--- src/rtl/adpll_pkg.sv ---
// Shared ADPLL definitions: phase-detector state encoding, default error width
// and the saturation constant used by both the phase detector and the loop filter.
package adpll_pkg;

    localparam int ERR_W_DEF = 12;

    typedef enum logic [1:0] {
        IDLE     = 2'd0,
        REF_LEAD = 2'd1,
        FB_LEAD  = 2'd2
    } pec_state_t;

    // Largest magnitude representable in a signed word of width w.
    function automatic int sat_mag(input int w);
        return (1 << (w - 1)) - 1;
    endfunction

endpackage

--- src/rtl/edge_sync.sv ---
// Synchronizer chain for an asynchronous clock-like input, followed by a
// registered rising-edge detector producing a single-cycle pulse.
module edge_sync #(
    parameter int STAGES = 2
) (
    input  logic clk,
    input  logic rst,
    input  logic din,
    output logic pulse
);

    logic [STAGES-1:0] sync;
    logic              prev;

    // NOTE: sequential state uses non-blocking assignments so every flop samples
    // the pre-edge value of its neighbour; blocking here would collapse the chain.
    always_ff @(posedge clk or posedge rst) begin
        if (rst) begin
            sync  <= '0;
            prev  <= 1'b0;
            pulse <= 1'b0;
        end else begin
            sync  <= {sync[STAGES-2:0], din};
            prev  <= sync[STAGES-1];
            pulse <= sync[STAGES-1] & ~prev;
        end
    end

endmodule

--- src/rtl/phase_error_counter.sv ---
// Counts clk cycles between matching ref/fb rising edges and emits a signed,
// saturated phase error with a strobe, bang-bang up/dn levels and a lock flag.
module phase_error_counter
    import adpll_pkg::*;
#(
    parameter int ERR_W       = ERR_W_DEF,
    parameter int SYNC_STAGES = 2,
    parameter int LOCK_TOL    = 2,
    parameter int LOCK_COUNT  = 16
) (
    input  logic                    clk,
    input  logic                    rst,
    input  logic                    enable,
    input  logic                    ref_in,
    input  logic                    fb_in,
    output logic signed [ERR_W-1:0] err,
    output logic                    err_valid,
    output logic                    up,
    output logic                    dn,
    output logic                    locked
);

    localparam int CNT_W = ERR_W - 1;
    localparam int RUN_W = $clog2(LOCK_COUNT + 1);
    localparam logic [CNT_W-1:0]        SAT     = CNT_W'(sat_mag(ERR_W));
    localparam logic signed [ERR_W-1:0] SAT_POS = ERR_W'(sat_mag(ERR_W));
    localparam logic signed [ERR_W-1:0] TOL     = ERR_W'(LOCK_TOL);
    localparam logic [RUN_W-1:0]        RUN_MAX = RUN_W'(LOCK_COUNT);

    logic ref_e, fb_e;

    edge_sync #(.STAGES(SYNC_STAGES)) u_ref_sync (
        .clk   (clk),
        .rst   (rst),
        .din   (ref_in),
        .pulse (ref_e)
    );

    edge_sync #(.STAGES(SYNC_STAGES)) u_fb_sync (
        .clk   (clk),
        .rst   (rst),
        .din   (fb_in),
        .pulse (fb_e)
    );

    pec_state_t              state, state_n;
    logic [CNT_W-1:0]        cnt, cnt_n;
    logic                    emit;
    logic signed [ERR_W-1:0] emit_val;
    logic signed [ERR_W-1:0] cnt_pos;

    assign cnt_pos = $signed({1'b0, cnt});

    // NOTE: every signal driven here gets a default first, so no path can leave
    // it unassigned and infer a latch.
    always_comb begin
        state_n  = state;
        cnt_n    = cnt;
        emit     = 1'b0;
        emit_val = '0;
        case (state)
            IDLE: begin
                if (ref_e && fb_e) begin
                    emit = 1'b1;
                end else if (ref_e) begin
                    state_n = REF_LEAD;
                    cnt_n   = CNT_W'(1);
                end else if (fb_e) begin
                    state_n = FB_LEAD;
                    cnt_n   = CNT_W'(1);
                end
            end
            REF_LEAD: begin
                // Lagging edge wins over a slip or saturation in the same cycle.
                if (fb_e) begin
                    emit     = 1'b1;
                    emit_val = cnt_pos;
                    state_n  = IDLE;
                    cnt_n    = '0;
                end else if (ref_e) begin
                    emit     = 1'b1;
                    emit_val = SAT_POS;
                    cnt_n    = CNT_W'(1);
                end else if (cnt == SAT) begin
                    emit     = 1'b1;
                    emit_val = SAT_POS;
                    state_n  = IDLE;
                    cnt_n    = '0;
                end else begin
                    cnt_n = cnt + 1'b1;
                end
            end
            FB_LEAD: begin
                if (ref_e) begin
                    emit     = 1'b1;
                    emit_val = -cnt_pos;
                    state_n  = IDLE;
                    cnt_n    = '0;
                end else if (fb_e) begin
                    emit     = 1'b1;
                    emit_val = -SAT_POS;
                    cnt_n    = CNT_W'(1);
                end else if (cnt == SAT) begin
                    emit     = 1'b1;
                    emit_val = -SAT_POS;
                    state_n  = IDLE;
                    cnt_n    = '0;
                end else begin
                    cnt_n = cnt + 1'b1;
                end
            end
            default: begin
                state_n = IDLE;
                cnt_n   = '0;
            end
        endcase
        if (!enable) begin
            state_n = IDLE;
            cnt_n   = '0;
            emit    = 1'b0;
        end
    end

    always_ff @(posedge clk or posedge rst) begin
        if (rst) begin
            state     <= IDLE;
            cnt       <= '0;
            err       <= '0;
            err_valid <= 1'b0;
        end else begin
            state     <= state_n;
            cnt       <= cnt_n;
            err_valid <= emit;
            if (emit) begin
                err <= emit_val;
            end
        end
    end

    assign up = (state == REF_LEAD);
    assign dn = (state == FB_LEAD);

    // Lock tracking runs one cycle behind the strobe, on the registered error.
    logic [RUN_W-1:0] run, run_inc;
    logic             in_tol;

    assign in_tol  = (err <= TOL) && (err >= -TOL);
    assign run_inc = (run == RUN_MAX) ? run : run + 1'b1;

    always_ff @(posedge clk or posedge rst) begin
        if (rst) begin
            run    <= '0;
            locked <= 1'b0;
        end else if (!enable) begin
            run    <= '0;
            locked <= 1'b0;
        end else if (err_valid) begin
            if (in_tol) begin
                run    <= run_inc;
                locked <= (run_inc == RUN_MAX);
            end else begin
                run    <= '0;
                locked <= 1'b0;
            end
        end
    end

endmodule

--- config.mk ---
export PLATFORM = ihp-sg13g2
export DESIGN_NAME = phase_error_counter
export DESIGN_NICKNAME = d
export VERILOG_FILES = /design/src/rtl/adpll_pkg.sv /design/src/rtl/edge_sync.sv /design/src/rtl/phase_error_counter.sv
export SDC_FILE = /design/constraint.sdc
export NUM_CORES = 1
export LEC_CHECK = 0
export ABC_CLOCK_PERIOD_IN_PS = 2500
export BUFFER_PORTS_ARGS = -buffer_cell sg13g2_buf_4
export CAP_MARGIN = 20
export CORE_ASPECT_RATIO = 0.7
export CORE_MARGIN = 24
export CORE_UTILIZATION = 50
export DETAILED_ROUTE_END_ITERATION = 10
export PLACE_DENSITY = 0.72
export SYNTH_ARGS = -nofsm -noshare
export SYNTH_HDL_FRONTEND = slang
export SYNTH_SLANG_ARGS = --single-unit
export TNS_END_PERCENT = 10
--- constraint.sdc ---
create_clock -name clk -period 2.5 [get_ports clk]
set_clock_uncertainty 0.05 [all_clocks]
set_input_delay 0.125 -clock clk [delete_from_list [all_inputs] [get_ports clk]]
set_output_delay 0.125 -clock clk [all_outputs]
set_load 0.02 [all_outputs]
--- ihp-sg13g2_excerpts/config.mk ---
# Excerpt of ihp-sg13g2/config.mk
# The design's config.mk overrides what is set with ?=.
export DONT_USE_CELLS += \
sg13g2_lgcp_1 \
sg13g2_sighold \
sg13g2_slgcp_1 \
sg13g2_dfrbp_2
export IO_PLACER_V ?= Metal2
export IO_PLACER_H ?= Metal3
export MIN_ROUTING_LAYER    ?= Metal2
export MAX_ROUTING_LAYER    ?= Metal5
--- ihp-sg13g2_excerpts/tech.lef ---
# Excerpt of ihp-sg13g2/lef/sg13g2_tech.lef
LAYER Metal2
  TYPE ROUTING ;
  DIRECTION VERTICAL ;
  PITCH 0.48 ;
  WIDTH 0.20 ;
END Metal2
LAYER Metal3
  TYPE ROUTING ;
  DIRECTION HORIZONTAL ;
  PITCH 0.42 ;
  WIDTH 0.20 ;
END Metal3
LAYER Metal4
  TYPE ROUTING ;
  DIRECTION VERTICAL ;
  PITCH 0.48 ;
  WIDTH 0.20 ;
END Metal4
LAYER Metal5
  TYPE ROUTING ;
  DIRECTION HORIZONTAL ;
  PITCH 0.42 ;
  WIDTH 0.20 ;
END Metal5
# Excerpt of ihp-sg13g2/lef/sg13g2_stdcell.lef
SITE CoreSite
  CLASS CORE ;
  SIZE 0.48 BY 3.78 ;
END CoreSite
--- ihp-sg13g2_excerpts/setRC.tcl ---
# Excerpt of ihp-sg13g2/setRC.tcl
# Resistance in kohm and capacitance in pF, per um of wire. Final timing uses extracted values instead.
set_layer_rc -layer Metal2 -resistance 2.53519E-03 -capacitance 1.69121E-04
set_layer_rc -layer Metal3 -resistance 1.54329E-03 -capacitance 1.82832E-04
set_layer_rc -layer Metal4 -resistance 6.31424E-04 -capacitance 1.66454E-04
set_layer_rc -layer Metal5 -resistance 6.84051E-04 -capacitance 8.57431E-05
set_wire_rc -signal -resistance 2.07259E-03 -capacitance 1.73072E-04
set_wire_rc -clock -resistance 2.48603E-03 -capacitance 1.44812E-04
--- ihp-sg13g2_excerpts/cells.lib ---
/* An excerpt, not the whole library; the values are those that the flow read. Cells: for some kinds
   of gate, the type with the most instances after synthesis. It also covers part of the worst setup
   path after layout. Delay tables are given for some arcs of that path, cut to the rows and columns
   near its slews and loads. Where several tables fit an arc's edges, the slowest sets its delay;
   tables that set no delay on this path are left out. Other cells, attributes and tables are
   omitted. */
/* ihp-sg13g2/lib/sg13g2_stdcell_typ_1p20V_25C.lib */
library (sg13g2_stdcell_typ_1p20V_25C) {
  delay_model : table_lookup;
  capacitive_load_unit (1,pf);
  leakage_power_unit : "1pW";
  time_unit : "1ns";
  voltage_unit : "1V";
  nom_temperature : 25;
  nom_voltage : 1.2;
  operating_conditions (sg13g2_stdcell_typ_1p20V_25C) {
    process : 1;
    temperature : 25;
    voltage : 1.2;
  }
  lu_table_template (TIMING_DELAY_7x7ds1) {
    variable_1 : input_net_transition;
    variable_2 : total_output_net_capacitance;
  }
  cell (sg13g2_a21oi_1) {
    area : 9.072;
    cell_leakage_power : 114.477;
    pin (Y) {
      direction : "output";
      function : "!((A1*A2)+B1)";
    }
    pin (A1) {
      direction : "input";
      capacitance : 0.00301392;
    }
    pin (A2) {
      direction : "input";
      capacitance : 0.00304949;
    }
    pin (B1) {
      direction : "input";
      capacitance : 0.00287829;
    }
  }
  cell (sg13g2_a221oi_1) {
    area : 14.5152;
    pin (Y) {
      direction : "output";
      function : "!((A1*A2)+(B1*B2)+C1)";
      timing () {
        related_pin : "A2";
        timing_sense : negative_unate;
        timing_type : combinational;
        when : "(A1 * B1 * !B2 * !C1)";
        cell_rise (TIMING_DELAY_7x7ds1) {
          index_1 ("0.174, 0.3294");
          index_2 ("0.001, 0.0234");
          values ( \
            "0.16945, 0.373222", \
            "0.200227, 0.415539" \
          );
        }
      }
    }
    pin (A1) {
      direction : "input";
      capacitance : 0.00296655;
    }
    pin (A2) {
      direction : "input";
      capacitance : 0.00300247;
    }
    pin (B1) {
      direction : "input";
      capacitance : 0.00292453;
    }
    pin (B2) {
      direction : "input";
      capacitance : 0.00302059;
    }
    pin (C1) {
      direction : "input";
      capacitance : 0.0028559;
    }
  }
  cell (sg13g2_and4_1) {
    area : 14.5152;
    pin (X) {
      direction : "output";
      function : "(A*B*C*D)";
      timing () {
        related_pin : "C";
        timing_sense : positive_unate;
        timing_type : combinational;
        cell_rise (TIMING_DELAY_7x7ds1) {
          index_1 ("0.0186, 0.0966, 0.174");
          index_2 ("0.0234, 0.039");
          values ( \
            "0.218892, 0.264012", \
            "0.247489, 0.292928", \
            "0.270213, 0.315775" \
          );
        }
      }
    }
    pin (A) {
      direction : "input";
      capacitance : 0.00236977;
    }
    pin (B) {
      direction : "input";
      capacitance : 0.00249579;
    }
    pin (C) {
      direction : "input";
      capacitance : 0.00249119;
    }
    pin (D) {
      direction : "input";
      capacitance : 0.00249915;
    }
  }
  cell (sg13g2_buf_1) {
    area : 7.2576;
    pin (X) {
      direction : "output";
      function : "A";
      timing () {
        related_pin : "A";
        timing_sense : positive_unate;
        timing_type : combinational;
        cell_rise (TIMING_DELAY_7x7ds1) {
          index_1 ("0.0186, 0.0966, 0.174, 0.3294");
          index_2 ("0.001, 0.0234, 0.039");
          values ( \
            "0.0497009, 0.115315, 0.158891", \
            "0.0829743, 0.149228, 0.192875", \
            "0.103788, 0.170779, 0.214343", \
            "0.132908, 0.202704, 0.246186" \
          );
        }
      }
    }
    pin (A) {
      direction : "input";
      capacitance : 0.00226339;
    }
  }
  cell (sg13g2_dfrbpq_1) {
    area : 48.9888;
    cell_leakage_power : 510.516;
    pin (Q) {
      direction : "output";
      function : "IQ";
      timing () {
        related_pin : "CLK";
        timing_sense : non_unate;
        timing_type : rising_edge;
        cell_rise (TIMING_DELAY_7x7ds1) {
          index_1 ("0.0186, 0.0966, 0.174");
          index_2 ("0.0234, 0.039, 0.0648");
          values ( \
            "0.221556, 0.264872, 0.336742", \
            "0.259702, 0.303134, 0.374646", \
            "0.28525, 0.328671, 0.400172" \
          );
        }
      }
    }
    pin (CLK) {
      direction : "input";
      capacitance : 0.00276968;
    }
    pin (D) {
      direction : "input";
      capacitance : 0.00141962;
    }
    pin (RESET_B) {
      direction : "input";
      capacitance : 0.00508666;
    }
    ff (IQ,IQN) {
      clear : "RESET_B'";
      clocked_on : "CLK";
      next_state : "D";
    }
  }
  cell (sg13g2_mux2_1) {
    area : 18.144;
    pin (X) {
      direction : "output";
      function : "(!S*A0)+(S*A1)";
      timing () {
        related_pin : "S";
        timing_sense : negative_unate;
        timing_type : combinational;
        when : "(A0 * !A1)";
        cell_fall (TIMING_DELAY_7x7ds1) {
          index_1 ("0.0966, 0.174, 0.3294");
          index_2 ("0.001, 0.0234");
          values ( \
            "0.171992, 0.237997", \
            "0.193266, 0.259153", \
            "0.223782, 0.289763" \
          );
        }
      }
    }
    pin (A0) {
      direction : "input";
      capacitance : 0.00278055;
    }
    pin (A1) {
      direction : "input";
      capacitance : 0.00288461;
    }
    pin (S) {
      direction : "input";
      capacitance : 0.00505031;
    }
  }
  cell (sg13g2_nand4_1) {
    area : 10.8864;
    pin (Y) {
      direction : "output";
      function : "!(A*B*C*D)";
      timing () {
        related_pin : "B";
        timing_sense : negative_unate;
        timing_type : combinational;
        cell_fall (TIMING_DELAY_7x7ds1) {
          index_1 ("0.0966, 0.174");
          index_2 ("0.001, 0.0234, 0.039");
          values ( \
            "0.0971045, 0.281225, 0.404159", \
            "0.115536, 0.311595, 0.435433" \
          );
        }
      }
    }
    pin (A) {
      direction : "input";
      capacitance : 0.00287103;
    }
    pin (B) {
      direction : "input";
      capacitance : 0.00301034;
    }
    pin (C) {
      direction : "input";
      capacitance : 0.00302907;
    }
    pin (D) {
      direction : "input";
      capacitance : 0.00299934;
    }
  }
  cell (sg13g2_nor2_1) {
    area : 7.2576;
    cell_leakage_power : 82.9235;
    pin (Y) {
      direction : "output";
      function : "!(A+B)";
    }
    pin (A) {
      direction : "input";
      capacitance : 0.00304068;
    }
    pin (B) {
      direction : "input";
      capacitance : 0.00291906;
    }
  }
  cell (sg13g2_o21ai_1) {
    area : 9.072;
    cell_leakage_power : 126.64;
    pin (Y) {
      direction : "output";
      function : "!((A1+A2)*B1)";
    }
    pin (A1) {
      direction : "input";
      capacitance : 0.00337155;
    }
    pin (A2) {
      direction : "input";
      capacitance : 0.0033406;
    }
    pin (B1) {
      direction : "input";
      capacitance : 0.00320963;
    }
  }
}
After elaboration in Yosys (flattened, before gate mapping)
Cells that the tools add are included.
W data, S select, Z words.
{ "op_classes": {"magnitude_cmp": 2, "reduce_logical": 5, "mux": 42, "bitwise": 4, "addsub": 3, "eq_ne": 10} }
{ "op_table": {"columns": ["cell", "count"], "rows": [
  ["$mux W11", 12],
  ["$mux W12", 3],
  ["$pmux W11 S3", 1],
  ["$pmux W12 S2", 1],
  ["$mux W5", 4],
  ["$mux W2", 9],
  ["$ge A12 B2 Y1 const B", 1],
  ["$le A12 B3 Y1 const B", 1],
  ["$neg A11 Y12", 1],
  ["$add A11 B1 Y11 const B", 1],
  ["$eq A11 B11 Y1 const B", 1],
  ["$eq A5 B5 Y1 const B", 2],
  ["$mux W1", 10],
  ["$pmux W2 S3", 1],
  ["$add A5 B1 Y5 const B", 1],
  ["$ne A4 B2 Y1 const B", 1],
  ["$ne A4 B3 Y1 const B", 1],
  ["$ne A4 B4 Y1 const B", 1],
  ["$reduce_and A4 Y1", 1],
  ["$ne A3 B3 Y1 const B", 1],
  ["$pmux W1 S3", 1],
  ["$and A1 B1 Y1", 2],
  ["$eq A2 B1 Y1 const B", 1],
  ["$eq A2 B2 Y1 const B", 1],
  ["5 further kinds", 7]
]} }
{ "word_totals": {"elab_cells": 78, "out_inout_bits": 16, "ff_bits": 40} }

Longest topological paths before layout
{ "depth": {"depth_word": 6, "depth_mapped": 8, "ltp_nobuf": 6} }

By module
Synthesis repeated with hierarchy kept, for this count alone.
{ "unflattened": {"hier_cells": 259, "hier_area_um2": 4151.3} }
{ "modules_own_cells": {"columns": ["module", "cells_per_inst", "area_per_inst_um2", "instances"], "rows": [
  ["phase_error_counter", 247, 3723.1, 1],
  ["edge_sync", 6, 214.1, 2]
]} }

Worst setup path after synthesis
No wires, ideal clock.
{ "synth_timing": {"path_type": "flip-flop to flip-flop", "start": "register cnt[3]", "end": "register err[11]", "slack_ns": 1.079, "setup_ns": 0.122, "path_stages_with_launch": 8, "path_buffers": 3, "period_less_slack_ns": 1.421, "t_required_ns": 2.328, "arrival_time_ns": 1.248, "cell_sequence": "dfrbpq_1 -> buf_4 -> and4_1 -> buf_2 -> nand4_1 -> a221oi_1 -> buf_2 -> mux2_1"} }
{ "synth_between": {"elab_chain_len": 6} }
{ "synth_lines": {"columns": ["element", "line", "source"], "rows": [
  ["from (decl)", "phase_error_counter.sv:47", "logic [CNT_W-1:0] cnt, cnt_n;"],
  ["from (signal assigned)", "phase_error_counter.sv:132", "cnt <= cnt_n;"],
  ["branches (longest 6 deep; another with $neg A11 Y12)", null, null],
  ["to (signal assigned)", "phase_error_counter.sv:135", "err <= emit_val;"],
  ["to (decl)", "phase_error_counter.sv:16", "output logic signed [ERR_W-1:0] err,"]
]} }
Several ways; the timed one is not identified.
A chain may end at the register's enable or synchronous reset.

Final worst setup path
{ "layout_timing": {"start": "register cnt[2]", "end": "register err[5]"} }
The elaborated chain is that of the path after synthesis.

Use of the excerpt's cells after synthesis
{ "synth_cells_by_type": {"columns": ["lib_cell", "count", "total_area_um2"], "rows": [
  ["dfrbpq_1", 40, 1959.6],
  ["o21ai_1", 35, 317.5],
  ["nor2_1", 28, 203.2],
  ["a21oi_1", 23, 208.7],
  ["buf_1", 9, 65.3],
  ["a221oi_1", 6, 87.1],
  ["nand4_1", 6, 65.3],
  ["mux2_1", 4, 72.6],
  ["and4_1", 3, 43.5],
  ["other types (19)", 98, 921.5],
  ["all cells", 252, 3944.3]
]} }

Worst setup path after layout, arc by arc
Extracted parasitics: loads include the wires, and delays are computed at the effective capacitance, not at the whole load.
{ "layout_launch": {"path_type": "flip-flop to flip-flop", "launch_clock_arrival_ns": 0.2302} }
{ "layout_arcs": {"columns": ["lib_cell", "pins", "edge_in_out", "input_wire_delay_ns", "in_slew_ns", "fanout", "load_cap_pF", "cell_delay_ns"], "rows": [
  ["dfrbpq_1", "CLK to Q", "rise to rise", 0.0000, 0.0405, 8, 0.0300, 0.2506],
  ["and4_1", "C to X", "rise to rise", 0.0002, 0.1274, 7, 0.0320, 0.2812],
  ["nand4_1", "B to Y", "rise to fall", 0.0004, 0.1463, 3, 0.0172, 0.2477],
  ["a221oi_1", "A2 to Y", "fall to rise", 0.0001, 0.2282, 3, 0.0151, 0.3111],
  ["buf_1", "A to X", "rise to rise", 0.0002, 0.2530, 7, 0.0256, 0.1929],
  ["buf_1", "A to X", "rise to rise", 0.0002, 0.1116, 8, 0.0335, 0.1814],
  ["mux2_1", "S to X", "rise to fall", 0.0003, 0.1421, 1, 0.0017, 0.1866]
]} }
{ "layout_capture": {"arrival_time_ns": 1.8832, "t_required_ns": 2.5657, "slack_ns": 0.6825} }

==> impl_metrics.toml <==
[cells_and_area]
drive_gt1_frac = 0.104
antenna_cells = 0
fillers = 415
syn_to_final_growth_pct = 12.0
final_nets = 295
final_cell_mix = "40 x dfrbpq_1, 35 x o21ai_1, 29 x buf_4"
final_common_cell = "dfrbpq_1"

[critical_path]
crit_path_top_delay_cell = "a221oi_1"
crit_type = "flip-flop to flip-flop"
critical-path-top-delay-family = "simple AND/OR/NAND/NOR gates"
end_kind = "flip-flop"
start_kind = "flip-flop"
crit_top_cell = "buf_1"
crit_fanout = 8
arrival_ps = 1880
r2r-start = "cnt[2]$_DFFE_PP0P_"
crit_required_ps = 2570
cp.buffers_inverters = 2
cp-startpoint = "cnt[2]$_DFFE_PP0P_"
cp_slowest_stage_delay_ps = 310
path_cells = "and4_1 -> nand4_1 -> a221oi_1 -> buf_1 -> buf_1 -> mux2_1"

[detailed_routing]
drt-pass1-iter-count = 4
wirelength_metal2_mm = 3.33
drc_errors = 0
routedWlPerCell_um = 23.7
first_iter_violations = 91
ant_nets = 0
metal3_length_mm = 3.43
num_vias = 1883
routed_via_density = 6.54
route.metal4.wl_um = 73
wirelength_mm = 6.83

[clocking]
h-tree-depth = 3
cts_tree = "done"
insertion_delay_ps = 230
cts_made_buffers = 9
cts_setup_buffers = 0
clock-root-buffer = "buf_4"
ctsLongestPathBuffers = 2
clkTransAtPathRegs_ps = 40
cts_sinks = 40

[global_route]
grt_pass1_wl_mm = 10.9
grt_antenna_before_repair = 0
grt_pass1_vias = 1859
overflow = 0
grt_max_degree = 9
grtUsageTotal = 0.0515

[floorplan]
core_area_um2 = 7620
pin_count = 21
start_util = 0.518
die_h_um = 122
tap_cells = 0
row_count = 19
die-area_um2 = 18900
die_w_um = 154

[yosys]
seq_area_frac_synth = 0.497
syn_area_um2 = 3940
yosys_register_bits = 40
netlist_top_cells_area = "dfrbpq_1 50%, o21ai_1 8.1%, a21oi_1 5.3%, nor2_1 5.2%, nand2_1 2.8%"
postSynthAreaPerCell_um2 = 15.7
yosysTopAreaCellShare = 0.497
netlist_instances = 252
yosys.area.top_type = "dfrbpq_1"
synthDistinctLibCells = 28
synth_nets = 257
ys_warn_count = 1

[run_status]
status = "complete, no violations"

[place]
io_buffers = 20
hpwl_mm = 5.15
globalplace.congestion = 0.523
dp_slack_ps = 684

[timing]
final_max_slew_viol_count = 0
report.final.setup_viol = 0
worstMarginPinSlew_ps = 337
grt_setup_unrepaired = "false"
hold_viol = 0
setup_ws_ps = 682
fin_crit_ps = 1820
setup_tns_ps = 0
timing.final.crit_share = 0.727
max_clock_freq_mhz = 550
relSlewSlack = 0.866
drv_fanout = 0

[min_path]
hold_path.startpoint = "enable"
holdCritPathClass = "primary input to flip-flop"

[pwr]
clock_power_share = 0.185
p_int_w = 0.00117
netSwitchingFraction = 0.199
power_density_nw_per_um2 = 330
peakVddDrop_mv = 3.37
power.switching_w = 0.000290
leakage_nw = 221
seqPwrFrac = 0.672
combinationalPowerShare = 0.143

[job]
maxCapViolations = 0
sequential cells by signal, summed over array words and instances, names as in the netlist:
name	cells
u_ref_sync.sync	2
u_fb_sync.prev	1
u_ref_sync.pulse	1
state	2
u_fb_sync.sync	2
run	5
locked	1
err_valid	1
cnt	11
u_fb_sync.pulse	1
u_ref_sync.prev	1
err	12
worst register-to-register path, delay by kind of cell, from the launching register on:
family          cells  stage delay (ps)
simple gates        2              530
buf+inv             2              370
mux                 1              190
flops               1              250
compound gates      1              310
power groups by stage:
stage	clock network [W]	logic [W]	registers, W
after floorplan	0	0.0000885	0.00101
after global placement	0	0.000208	0.000991
after detailed placement	0	0.000210	0.000991
after CTS	0.000276	0.000212	0.000982
after global routing	0.000303	0.000232	0.000987
final	0.000270	0.000208	0.000981
timing repair:
action                                 in CTS  in global routing
resized for setup                           0                  0
endpoints found under the hold margin       2                  0
setup endpoints to repair                   0                  0
hold buffers                                2                  0
cell usage after synthesis:
| cell type | count |
|---|---|
| and4_1 | 3 |
| or2_1 | 5 |
| nand2_1 | 15 |
| nor2b_1 | 5 |
| or4_1 | 2 |
| xor2_1 | 5 |
| buf_2 | 7 |
| inv_1 | 12 |
| nor4_1 | 7 |
| and2_1 | 5 |
| buf_1 | 9 |
| a22oi_1 | 5 |
| o21ai_1 | 35 |
| nand2b_1 | 3 |
| nor3_1 | 5 |
| nand4_1 | 6 |
| dfrbpq_1 | 40 |
| a21o_1 | 3 |
| or3_1 | 1 |
| a221oi_1 | 6 |
| nand3_1 | 11 |
| and3_1 | 2 |
| nor2_1 | 28 |
| buf_4 | 1 |
| xnor2_1 | 1 |
| mux2_1 | 4 |
| nand3b_1 | 3 |
| a21oi_1 | 23 |
final cells by class:
cell class | instances | area [um^2] | share of cell area
clock buffer | 9 | 131 | 0.0296
inverter | 12 | 65.3 | 0.0148
multi-input combinational | 183 | 1780 | 0.402
sequential | 40 | 1960 | 0.444
timing repair buffer | 44 | 484 | 0.110
cells by family after synthesis:
kind of cell / after synthesis / synth area share
DFF: 40 / 0.497
buffers and inverters: 29 / 0.0529
and+or+nand+nor: 101 / 0.231
xor gates and xnor gates: 6 / 0.0221
AOI/OAI and AO/OA: 72 / 0.179
muxes: 4 / 0.0184
path summary, 6_finish.rpt:
check / to / slack, ps / cells past startpoint
worst max-delay path: err[5]$_DFFE_PP0P_ / 680 / 6
min in group asynchronous: u_ref_sync.sync[1]$_DFF_PP0_ / 110 / 2
worst min-delay path: run[2]$_DFFE_PP0P_ / 30 / 3
max in group asynchronous: err[4]$_DFFE_PP0P_ / 1580 / 5
worst max register to register: err[5]$_DFFE_PP0P_ / 680 / 6
worst min register to register: u_ref_sync.sync[1]$_DFF_PP0_ / 150 / 0
per-layer routing:
metal / vias up / GRT usage / share of wire
Metal5: - / 0 / 0
Metal1: 1001 / - / -
Metal4: 0 / 0 / 0.011
Metal3: 26 / 0.0898 / 0.50
Metal2: 856 / 0.120 / 0.49
per-stage QoR:
step,cell area (um^2),power (W),std cells,hold WS [ps],utilization
after global placement,4250,0.00120,277,134,0.558
after detailed placement,4250,0.00120,277,134,0.558
after global routing,4420,0.00152,288,19.7,0.580
after floorplan,3940,0.00110,252,107,-
final,4420,0.00146,288,32.9,0.580
after CTS,4420,0.00147,288,20.4,0.580
No activity file was read; power rests on OpenSTA's default activity.
